[src/rtl/bw_io_impctl_updsched.sv]
// bw_io_impctl_updsched
//
// Schedules impedance-calibration updates for an I/O pad. An update runs
// when software requests one, a request is pending, or the automatic
// holdoff timer has expired. Each update enables the calibration pad,
// waits for it to settle, and takes NSAMP comparator samples (one every DIV
// clocks). It then moves the 8-bit code one step toward the majority result.
//
// Ports:
//   clk          clock
//   reset        asynchronous active-high reset
//   upd_req      software update request, sampled each clk
//   auto_en      enable periodic automatic updates
//   bypass_in    force calibration bypass (aborts any update in flight)
//   cmp_hi       pad comparator result, valid while samp_en=1
//   code         impedance code to the pad drivers
//   upd_pulse    one-cycle strobe, new code valid
//   avgcntr_rst  one-cycle reset for the external averaging counter
//   samp_en      comparator sample strobe
//   oe_out       calibration pad output enable
//   bypass       bypass_in delayed by one clk
//   busy         high whenever an update is in progress
module bw_io_impctl_updsched #(
  parameter int DIV     = 4,
  parameter int NSAMP   = 8,
  parameter int SETTLE  = 16,
  parameter int HOLDOFF = 64
) (
  input  logic       clk,
  input  logic       reset,
  input  logic       upd_req,
  input  logic       auto_en,
  input  logic       bypass_in,
  input  logic       cmp_hi,
  output logic [7:0] code,
  output logic       upd_pulse,
  output logic       avgcntr_rst,
  output logic       samp_en,
  output logic       oe_out,
  output logic       bypass,
  output logic       busy
);

  // One counter serves both the settle interval and the DIV phase in SAMPLE.
  localparam int CMAX = (SETTLE > DIV) ? SETTLE : DIV;
  localparam int CW   = $clog2(CMAX + 1);
  localparam int SW   = $clog2(NSAMP + 1);
  localparam int HW   = $clog2(HOLDOFF + 1);

  localparam logic [CW-1:0] SETTLE_LAST = CW'(SETTLE - 1);
  localparam logic [CW-1:0] DIV_LAST    = CW'(DIV - 1);
  localparam logic [SW-1:0] SAMP_LAST   = SW'(NSAMP - 1);
  localparam logic [SW-1:0] HALF        = SW'(NSAMP / 2);
  localparam logic [HW-1:0] HOLD_LOAD   = HW'(HOLDOFF);

  typedef enum logic [1:0] {ST_IDLE, ST_SETTLE, ST_SAMPLE, ST_UPDATE} state_t;

  state_t        state;
  logic [CW-1:0] cnt;
  logic [CW-1:0] div_nxt;
  logic [SW-1:0] samp_cnt;
  logic [SW-1:0] ones;
  logic [HW-1:0] holdoff;
  logic          pending;
  logic          trigger;

  // The holdoff timer gates only automatic starts; explicit or pending
  // requests always go.
  assign trigger = upd_req | pending | (auto_en & (holdoff == '0));

  // DIV phase of the next SAMPLE cycle; samp_en is registered from it so the
  // strobe lands on the last cycle of each DIV group.
  assign div_nxt = (cnt == DIV_LAST) ? '0 : cnt + CW'(1);

  // Whole scheduler: state, counters and all registered outputs. A bypass in
  // any busy state drops straight back to IDLE without touching the code.
  always_ff @(posedge clk or posedge reset) begin
    if (reset) begin
      state       <= ST_IDLE;
      code        <= 8'h80;
      holdoff     <= '0;
      pending     <= 1'b0;
      cnt         <= '0;
      samp_cnt    <= '0;
      ones        <= '0;
      upd_pulse   <= 1'b0;
      avgcntr_rst <= 1'b0;
      samp_en     <= 1'b0;
      oe_out      <= 1'b0;
      bypass      <= 1'b0;
      busy        <= 1'b0;
    end else begin
      bypass      <= bypass_in;
      upd_pulse   <= 1'b0;
      avgcntr_rst <= 1'b0;
      samp_en     <= 1'b0;

      // Requests during an update merge into a single pending flag; the
      // assignments below take precedence when the flag must clear.
      if (upd_req && state != ST_IDLE) pending <= 1'b1;

      if (state != ST_IDLE && bypass_in) begin
        state   <= ST_IDLE;
        oe_out  <= 1'b0;
        busy    <= 1'b0;
        pending <= 1'b0;
      end else begin
        case (state)
          ST_IDLE: begin
            if (holdoff != '0) holdoff <= holdoff - HW'(1);
            if (!bypass_in && trigger) begin
              state       <= ST_SETTLE;
              avgcntr_rst <= 1'b1;
              oe_out      <= 1'b1;
              busy        <= 1'b1;
              pending     <= 1'b0;
              cnt         <= '0;
              samp_cnt    <= '0;
              ones        <= '0;
            end
          end

          ST_SETTLE: begin
            if (cnt == SETTLE_LAST) begin
              state   <= ST_SAMPLE;
              cnt     <= '0;
              samp_en <= (DIV == 1);
            end else begin
              cnt <= cnt + CW'(1);
            end
          end

          ST_SAMPLE: begin
            if (samp_en) begin
              ones     <= ones + SW'(cmp_hi);
              samp_cnt <= samp_cnt + SW'(1);
            end
            if (samp_en && samp_cnt == SAMP_LAST) begin
              state  <= ST_UPDATE;
              oe_out <= 1'b0;
            end else begin
              cnt     <= div_nxt;
              samp_en <= (div_nxt == DIV_LAST);
            end
          end

          ST_UPDATE: begin
            // Majority high means the pad is too strong: step the code down.
            if (ones > HALF) begin
              if (code != 8'h00) code <= code - 8'h01;
            end else if (ones < HALF) begin
              if (code != 8'hFF) code <= code + 8'h01;
            end
            upd_pulse <= 1'b1;
            holdoff   <= HOLD_LOAD;
            state     <= ST_IDLE;
            busy      <= 1'b0;
          end

          default: state <= ST_IDLE;
        endcase
      end
    end
  end

endmodule
[config.mk]
export PLATFORM = ihp-sg13g2
export DESIGN_NAME = bw_io_impctl_updsched
export DESIGN_NICKNAME = d
export VERILOG_FILES = /design/src/rtl/bw_io_impctl_updsched.sv
export SDC_FILE = /design/constraint.sdc
export NUM_CORES = 1
export LEC_CHECK = 0
export CAP_MARGIN = 20
export CORE_ASPECT_RATIO = 1.25
export CORE_MARGIN = 22
export CORE_UTILIZATION = 62
export DETAILED_ROUTE_END_ITERATION = 12
export DONT_BUFFER_PORTS = 1
export PLACE_DENSITY = 0.85
export SLEW_MARGIN = 20
export SYNTH_ARGS = -nofsm -noshare
export SYNTH_HDL_FRONTEND = slang
export SYNTH_SLANG_ARGS = --single-unit
[constraint.sdc]
create_clock -name clk -period 1.3 [get_ports clk]
set_input_delay 0.26 -clock clk [delete_from_list [all_inputs] [get_ports clk]]
set_output_delay 0.26 -clock clk [all_outputs]
set_load 0.02 [all_outputs]
==> flow_metrics.tcl, run 1 <==
set metrics [dict create \
    max-slew-margin-rel_pct 88.5 \
    p_clk_share_pct 17.4 \
    cts_tree "built" \
    startpoint_type "flip-flop" \
    yosysSeqAreaShare_pct 50.9 \
    power.density_nw_per_um2 764 \
    synth_top_area_cell "dfrbpq_1" \
    tightest_slew_ps 289 \
    antenna_found_initial 0 \
    ys_types 33 \
    synth_top_flop_cell "dfrbpq_1" \
    yosysMostFrequentCell "dfrbpq_1" \
    status "finished clean" \
    grt_use_total_pct 5.61 \
    period_minus_slack_ps 1210 \
    synth-warning-count 1 \
    setup_viol 0 \
    cts_made_buffers 9 \
    avgSynthCellArea_um2 16.5 \
    cp_top_family "simple AND/OR/NAND/NOR gates" \
    die_y_um 129 \
    n_fill_cell 268 \
    netlist.area_leader.share_pct 50.9 \
    htreeDepth 3 \
    diodes 0 \
    setup_tns_ps 0 \
    crit_arrival_ps 1320 \
    max_stage_delay_ps 230 \
    ir_drop_v 0.00466 \
    cp_max_fo 5 \
    grt_max_degree 16 \
    holdCritPathClass "input port to flip-flop" \
    netlist_instances 215 \
    maxCapViolCount 0 \
    fin_ws_ps 91.9 \
    drc 0 \
    areaGrowthSynthToFinish_pct 7.85 \
    clockBufferDepth 2 \
    share_seq_of_total_power_pct 66.8 \
    sw_frac_of_total_pct 21.9 \
    finalInstanceArea_um2 3840 \
    grt-ovfl-total 0 \
    initial_utilization_pct 63.7 \
    finalCritPeriodShare_pct 92.9 \
    p_int_mw 2.29 \
    via_count 1514 \
    critPathKind "flip-flop to flip-flop" \
    synthTopCellsByArea "dfrbpq_1 (51%), o21ai_1 (5.6%), nor2_1 (5.3%)" \
    slowest_stage "or4_1" \
    finalHoldViolations 0 \
    n_tap_cell 0 \
    first_global_vias 1502 \
    core-area_um2 5590 \
    ff2ff_setup_slack_ps 90 \
    ys_ff_latch 37 \
    final_core_util_pct 68.7 \
    gp_congestion 0.471 \
    power_frac_comb_pct 15.8 \
    fmaxAchievable_ghz 0.828 \
    io_buffers 0 \
    clockRootBuffer "buf_4" \
    io_pins 20 \
    rsz0062_at_grt "no" \
    wl_per_cell_um 21.8 \
    grt_pass1_wl_mm 8.81 \
    final_nets 252 \
    drv_slew 0 \
    via_per_inst 6.13 \
    path_buf_inv 1 \
    p_leak_nw 129 \
    ys_top_cells_by_count "dfrbpq_1 (37), nor2_1 (26), o21ai_1 (22)" \
    drv_fanout 0 \
    dp_worst_setup_slack_ps 92.2 \
    crit_top_cell "or4_1" \
    drtPass1Iterations 4 \
    required_ps 1410 \
    cts.clk_slew.worst_paths_ps 40 \
    wl_mm 5.38 \
    cts.sinks 37 \
    drive_above_1_share_pct 6.88 \
    dp_hpwl_mm 4.27 \
    ant_nets 0 \
    post_dp_cell_area_um2 3690 \
    p_total_mw 2.93 \
    die_w_um 112 \
    crit_chain "or4_1, or4_1, a221oi_1, buf_2, o21ai_1, a21o_1" \
    cp-end-kind "flip-flop" \
    drtIter0Drc 96 \
    dieArea_um2 14400 \
    clock_latency_ps 220 \
    rows 22 \
    skew_ps 6.28 \
    synth_area_um2 3560 \
    synth.net_count 221 \
    switchingPower_uw 642 \
]
## power by group through the flow
| stage | Combinational [mW] | Clock, mW | Sequential (mW) |
|---|---|---|---|
| 2_1_floorplan | 0.378 | 0 | 1.93 |
| 3_5_place_dp | 0.454 | 0 | 1.97 |
| 5_1_grt | 0.522 | 0.559 | 1.98 |
| 4_1_cts | 0.456 | 0.528 | 1.96 |
| 6_report | 0.462 | 0.511 | 1.96 |
| 3_3_place_gp | 0.441 | 0 | 1.97 |
## cell families (layout without fill, tap and decap cells)
logic type | after synthesis | count (layout) | share of synthesized area, %
muxes | 2 | 2 | 1.02
buffers and inverters | 15 | 47 | 3.01
xor gates and xnor gates | 18 | 18 | 7.34
AOI/OAI and AO/OA | 43 | 43 | 12.0
and+or+nand+nor | 100 | 100 | 25.7
DFF | 37 | 37 | 50.9
## what timing repair did
| action | 4_1_cts | 5_1_grt |
|---|---|---|
| setup buffers | 0 | 0 |
| endpoints found under the setup margin | 0 | 9 |
| resized for setup | 0 | 2 |
| hold buffers | 0 | 0 |
| hold endpoints to repair | 0 | 0 |
## sequential cells by signal, indices dropped and copies added, names as in the netlist
name,count
samp_cnt,4
oe_out,1
code,8
bypass,1
cnt,5
pending,1
ones,4
busy,1
upd_pulse,1
holdoff,7
state,2
avgcntr_rst,1
samp_en,1
## layout make-up
type / instances / area [um2] / area share, %
clock inverter: 3 / 16.3 / 0.426
inverter: 10 / 54.4 / 1.42
sequential: 37 / 1810 / 47.2
multi-input combinational: 163 / 1640 / 42.7
clock buffer: 9 / 131 / 3.40
timing repair buffer: 25 / 185 / 4.82
## stage by stage
step / instances / hold WS, ps
detailed placement: 235 / 296
finish: 247 / 70.6
global placement: 235 / 288
CTS: 247 / 64.8
global route: 247 / 49.9
floorplan: 215 / 275
## path summary, 6_finish.rpt
path / start / cells after the start / to
worst max-delay path: holdoff[4] / 6 / cnt[2]
min in group asynchronous: reset / 1 / holdoff[2]
worst min-delay path: bypass_in / 0 / bypass
worst max register to register: holdoff[4] / 6 / cnt[2]
max in group asynchronous: reset / 2 / cnt[3]
worst min register to register: pending / 2 / pending
## placed cells by master, fill, tap and decap left out, drive strengths merged
| cell type | instances |
|---|---|
| dfrbpq | 37 |
| mux2 | 2 |
| a22oi | 4 |
| or3 | 1 |
| nand3 | 9 |
| and2 | 5 |
| nor2 | 26 |
| nor4 | 4 |
| xor2 | 8 |
| a21oi | 11 |
| nor2b | 5 |
| nand2 | 14 |
| or2 | 9 |
| a21o | 4 |
| and3 | 1 |
| buf | 34 |
| a221oi | 2 |
| o21ai | 22 |
| inv | 13 |
| xnor2 | 10 |
| nand2b | 8 |
| and4 | 2 |
| nand4 | 4 |
| nand3b | 4 |
| or4 | 2 |
| nor3 | 6 |
## routing by layer
metal	routed length (um)	up-vias	global-route usage, %	share of wire (%)
Metal5	36	-	0	0.67
Metal1	-	837	-	-
Metal2	3140	654	16.0	58
Metal3	2110	21	7.67	39
Metal4	90	2	0	1.7
Note: power is estimated with default switching activity, not from simulation.
==> run 2: changes to the inputs <==
--- a/config.mk
+++ b/config.mk
@@ -5,6 +5,7 @@
 export SDC_FILE = /design/constraint.sdc
 export NUM_CORES = 1
 export LEC_CHECK = 0
+export ABC_AREA = 1
 export CAP_MARGIN = 20
 export CORE_ASPECT_RATIO = 1.25
 export CORE_MARGIN = 22
==> run 2 against run 1 <==
Against the previous run:
- critical endpoint is now ones[3]
- clock skew is 1.7 ps higher
- die area is 3.5% higher
- setup slack worse by 130 ps
- critical path depth is 4 higher
- cell count is 30% higher
- register-to-register slack worse by 130 ps
- sequential share of layout area is 4.9 points lower
- the run now ends with setup timing unresolved
- count of clock-buffer cells in the layout stayed put
- via count is 21% higher
- synthesized cell count is 27% higher
==> flow_metrics.tcl, run 2 <==
set metrics [dict create \
    yosysMostFrequentCell "nand2_1" \
    cp-end-kind "flip-flop" \
    post_dp_cell_area_um2 3890 \
    cp_max_fo 7 \
    fin_ws_ps -38.9 \
    grt_max_degree 9 \
    cts.clk_slew.worst_paths_ps 40 \
    power.density_nw_per_um2 1020 \
    finalInstanceArea_um2 4300 \
    clockBufferDepth 2 \
    antenna_found_initial 0 \
    r2r-start "holdoff[3]" \
    areaGrowthSynthToFinish_pct 14.6 \
    ir_drop_v 0.00961 \
    die_w_um 114 \
    io_buffers 0 \
    startpoint_type "flip-flop" \
    ys_types 23 \
    drc 0 \
    synth_area_um2 3760 \
    synth_top_flop_cell "dfrbpq_1" \
    finalCritPeriodShare_pct 103 \
    r2r_cells 10 \
    final_cell_mix "inv_1 (46), nand2_1 (37), dfrbpq_1 (32), buf_1 (30), nor2_1 (25)" \
    drtIter0Drc 105 \
    wl_per_cell_um 19.5 \
    core-area_um2 5750 \
    cts.sinks 37 \
    initial_utilization_pct 65.3 \
    clock_latency_ps 230 \
    cts_tree "built" \
    r2r-end "ones[3]" \
    rsz0062_at_grt "yes" \
    critPathKind "flip-flop to flip-flop" \
    ant_nets 0 \
    finalHoldViolations 0 \
    htreeDepth 3 \
    die_y_um 131 \
    dieArea_um2 14900 \
    stdcell_count 320 \
    ff2ff_setup_slack_ps -40 \
    violations "setup timing" \
    largest_registers "code: 8 flops, holdoff: 7 flops, cnt: 5 flops" \
    p_leak_nw 112 \
    setup_viol 11 \
    first_global_vias 1735 \
    dp_hpwl_mm 4.56 \
    final_nets 325 \
    synth_top_area_cell "dfrbpq_1" \
    synth.net_count 278 \
    largest-register "code" \
    grt_pass1_wl_mm 9.92 \
    netlist.area_leader.share_pct 48.3 \
    cts_made_buffers 9 \
    layout_commonest_cell "inv_1" \
    wl_mm 6.26 \
    netlist_instances 272 \
    diodes 0 \
    maxCapViolCount 0 \
    n_tap_cell 0 \
    grt-ovfl-total 0 \
    drtPass1Iterations 4 \
    required_ps 1390 \
    synth-warning-count 1 \
    min_from "bypass_in" \
    io_pins 20 \
    holdCritPathClass "input port to flip-flop" \
    worstSetupStartpoint "holdoff[3]" \
    ys_ff_latch 37 \
    fmaxAchievable_ghz 0.747 \
    via_count 1833 \
    gp_congestion 0.489 \
    tightest_slew_ps 224 \
    synthTopCellsByArea "dfrbpq_1 (48%), nand2_1 (9.5%), inv_1 (6.5%)" \
    drv_slew 0 \
    dpl.cell_count 293 \
    largest_reg_flops 8 \
    crit_arrival_ps 1430 \
    status "finished, violations left" \
    period_minus_slack_ps 1340 \
    via_per_inst 5.73 \
    yosysSeqAreaShare_pct 48.3 \
    drv_fanout 0 \
    grt_use_total_pct 6.05 \
    avgSynthCellArea_um2 13.8 \
    max-slew-margin-rel_pct 91.1 \
    skew_ps 8.02 \
    ys_top_cells_by_count "nand2_1 (49), inv_1 (45), dfrbpq_1 (37)" \
    endpoint "ones[3]" \
    rows 22 \
    clockRootBuffer "buf_4" \
    drive_above_1_share_pct 17.5 \
]
==> run 2: changes by cell type after synthesis, sizes merged, moves of 6 or more <==
| cell | delta |
|---|---|
| nand2 | +35 |
| inv | +38 |
| a21oi | +15 |
| or2 | -9 |
| nand3 | +14 |
| nand2b | -6 |
| nor2 | +8 |
==> run 2: routing by layer <==
layer   GRT usage, %  routed length, um
Metal2          16.6               3610
Metal3          8.51               2410
Metal4             0                234
Metal5             0                  0
==> run 2: worst min-delay path by stage <==
stage	slack, ps	depth (start not counted)	to
after floorplan	270	2	samp_cnt[1]
final	70	0	bypass
after CTS	60	0	bypass
after detailed placement	280	2	samp_cnt[1]
after global placement	280	2	samp_cnt[1]
after global routing	40	0	bypass
==> run 2: layout make-up <==
class / count / area (um2)
sequential: 37 / 1820
multi-input combinational: 184 / 1710
fill: 273 / 1440
timing repair buffer: 39 / 334
inverter: 48 / 292
clock buffer: 9 / 131
clock inverter: 3 / 16.3
==> run 2: cell families (layout without fill, tap and decap cells) <==
| logic type | after synthesis | count (layout) | share of synthesized area, % |
|---|---|---|---|
| compound gates | 50 | 50 | 12.6 |
| simple gates | 123 | 123 | 26.4 |
| buf+inv | 51 | 99 | 8.50 |
| flops | 37 | 37 | 48.3 |
| xor+xnor | 11 | 11 | 4.25 |
==> run 2: critical path, cell delays in order (launching register included) <==
cell	delay, ps
dfrbpq_1	180
inv_1	50
nand4_1	210
nor2_2	100
nand2_2	60
o21ai_1	110
nand2_2	90
a21oi_2	160
buf_8	130
nand3_1	70
o21ai_1	50
==> run 2: timing repair <==
item                       4_1_cts  5_1_grt
setup buffers                    5       11
setup endpoints to repair        8       31
hold endpoints to repair         0        0
hold buffers                     0        0
pin swaps                        5       14
resized for setup                7       32
gates cloned                     0        0
==> run 2: power breakdown <==
part	internal (mW)	switching [mW]
clock network	0.260	0.256
logic	0.608	0.886
registers	2.12	0.257
total	2.99	1.40
==> run 2: metrics by stage <==
stage               util [%]  setup TNS (ps)  worst slack, ps  power (mW)  hold WS, ps
CTS                     71.4           -3.50            -2.29        4.20         58.2
finish                  74.9            -250            -38.9        4.39         69.4
detailed placement      67.7            -105            -30.0        3.61          281
global placement        67.7               0             44.8        3.57          282
global route            74.9           -1200             -116        4.66         42.5
floorplan                  -               0              129        3.31          266
==> run 3: changes to the inputs <==
==> constraint.sdc (replaced) <==
create_clock -name clk -period 1.3 [get_ports clk]
set_input_delay 0.13 -clock clk [delete_from_list [all_inputs] [get_ports clk]]
set_output_delay 0.13 -clock clk [all_outputs]
set_load 0.02 [all_outputs]
==> run 3 against run 2 <==
Against the previous run:
- the flow now finishes without violations
- largest power group unchanged
- critical path depth stayed put
- highest routed layer unchanged
- core utilization decreased by 2.0 points
- critical endpoint is now samp_cnt[0]
- first-iteration DRC count is 0.95% lower
- global-route usage shrank 0.17 points
- wire length shrank 2.2%
- design area is 2.7% lower
- hold slack got worse by 30 ps
- combinational power shrank 8%
- via count fell by 0.93%
- clock skew grew 1.0 ps
- non-clock buffer count fell by 4
- maximum frequency up 3.7%
==> flow_metrics.tcl, run 3 (synthesized netlist as in run 2, its figures left out) <==
set metrics [dict create \
    grt_max_degree 9 \
    grt_util_metal4_pct 0 \
    status "finished clean" \
    grt_pass1_wl_mm 9.69 \
    sw_frac_of_total_pct 31.4 \
    p_clk_share_pct 12.3 \
    initial_utilization_pct 65.3 \
    io_buffers 0 \
    tightest_slew_ps 222 \
    setup_tns_ps 0 \
    cp-end-kind "flip-flop" \
    power_frac_comb_pct 32.2 \
    critPathKind "flip-flop to flip-flop" \
    largest_reg_flops 8 \
    cts_made_buffers 9 \
    r2r_cells 10 \
    io_pins 20 \
    ff2ff_setup_slack_ps 9 \
    p_leak_nw 116 \
    n_tap_cell 0 \
    switchingPower_mw 1.34 \
    via_count 1816 \
    antenna_found_initial 0 \
    drtIter0Drc 104 \
    n_fill_cell 283 \
    startpoint_type "flip-flop" \
    required_ps 1390 \
    clockBufferDepth 2 \
    r2r-end "samp_cnt[0]" \
    multiInputGateArea_um2 1660 \
    first_global_vias 1687 \
    crit_arrival_ps 1380 \
    areaGrowthSynthToFinish_pct 11.5 \
    period_minus_slack_ps 1290 \
    dp_worst_setup_slack_ps 2.65 \
    wl_mm 6.12 \
    clock_latency_ps 230 \
    ir_drop_v 0.0165 \
    cts.clk_slew.worst_paths_ps 40 \
    p_int_mw 2.92 \
    fin_ws_ps 9.25 \
    power.density_nw_per_um2 1020 \
    rsz0062_at_grt "yes" \
    max-slew-margin-rel_pct 91.1 \
    clockRootBuffer "buf_4" \
    r2r-start "holdoff[3]" \
    drv_slew 0 \
    largest-register "code" \
    finalCritPeriodShare_pct 99.3 \
    drive_above_1_share_pct 11.7 \
    final_nets 321 \
    setup_viol 0 \
    core-area_um2 5750 \
    holdCritPathClass "input port to flip-flop" \
    drv_fanout 0 \
    layout_commonest_cell "inv_1" \
    wl_per_cell_um 19.4 \
    grt.busiest_layer "Metal2" \
    grt_use_total_pct 5.87 \
    die_y_um 131 \
    fmaxAchievable_ghz 0.775 \
    maxCapViolCount 0 \
    seq_area_um2 1820 \
    final_cell_mix "inv_1 (46), nand2_1 (45), dfrbpq_1 (33), buf_1 (30), nor2_1 (27)" \
    grt-ovfl-total 0 \
    drc 0 \
    gp_congestion 0.489 \
    dp_hpwl_mm 4.61 \
    share_seq_of_total_power_pct 55.5 \
    final_core_util_pct 72.9 \
    drtPass1Iterations 4 \
    finalHoldViolations 0 \
    skew_ps 9.07 \
    cts.sinks 37 \
    cts_tree "built" \
    htreeDepth 3 \
    rows 22 \
    largest_registers "code: 8 flops, holdoff: 7 flops, cnt: 5 flops" \
    cp_max_fo 5 \
    endpoint "samp_cnt[0]" \
    via_per_inst 5.75 \
    ant_nets 0 \
    grt_use_metal2_pct 16.2 \
    die_w_um 114 \
    dieArea_um2 14900 \
    worstSetupStartpoint "holdoff[3]" \
    grtUsagemetal3_pct 8.18 \
    diodes 0 \
]
==> run 3: changes by cell type in the layout (fill, tap and decap cells not counted), moves of 2 or more <==
cell / change
nand2_1: +8
nor2_1: +2
a21oi_2: -3
a21oi_1: +3
nand2_2: -8
buf_2: -3
nor2_2: -2
==> run 3: worst min path at each step <==
stage | from | to | slack (ps) | cells past startpoint
2_1_floorplan | bypass_in | bypass | 160 | 0
3_3_place_gp | bypass_in | bypass | 170 | 0
3_5_place_dp | bypass_in | bypass | 170 | 0
6_report | cmp_hi | ones[0] | 40 | 2
4_1_cts | cmp_hi | ones[0] | 30 | 2
5_1_grt | cmp_hi | ones[0] | 20 | 2
==> run 3: power groups by stage <==
stage	Clock (mW)	Combinational, mW	Sequential [mW]
2_1_floorplan	0	0.945	2.36
3_3_place_gp	0	1.20	2.36
3_5_place_dp	0	1.24	2.37
4_1_cts	0.536	1.27	2.35
5_1_grt	0.575	1.55	2.40
6_report	0.523	1.37	2.36
==> run 3: timing repair <==
action | CTS | global route
gates resized for setup | 1 | 18
setup endpoints to repair | 2 | 25
setup buffers | 2 | 8
pin swaps | 1 | 6
hold endpoints to repair | 1 | 0
hold buffers | 1 | 0
==> run 3: worst max-delay path, cell delays in order, from the launching register on <==
cell and delay, ps:
dfrbpq_1 180, inv_1 50, nand4_1 150, nor2_1 110, nand2_2 60, o21ai_1 120, nand2_2 90, a21oi_2 140
buf_2 130, nand3_1 70, o21ai_1 50
==> run 3: area by class of cell <==
cell class	instances	area share [%]
flip-flops and latches	37	43.4
repair buffers	35	6.80
multi-input cells	184	39.5
inverters	48	6.71
clock buffers	9	3.12
clock inverters	3	0.390
==> run 3: metrics by stage <==
step / total power [mW] / hold slack (ps) / area [um2] / instances
floorplan: 3.31 / 162 / 3760 / 272
global placement: 3.57 / 166 / 3890 / 293
detailed placement: 3.61 / 166 / 3890 / 293
CTS: 4.15 / 27.1 / 4070 / 308
global route: 4.52 / 23.8 / 4190 / 316
finish: 4.26 / 39.1 / 4190 / 316
==> run 3: layer usage <==
layer | part of all wire [%] | routed length (um) | vias up
Metal5 | 0 | 0 | -
Metal4 | 5.6 | 342 | 0
Metal3 | 38 | 2340 | 61
Metal2 | 56 | 3440 | 769
Metal1 | - | - | 986
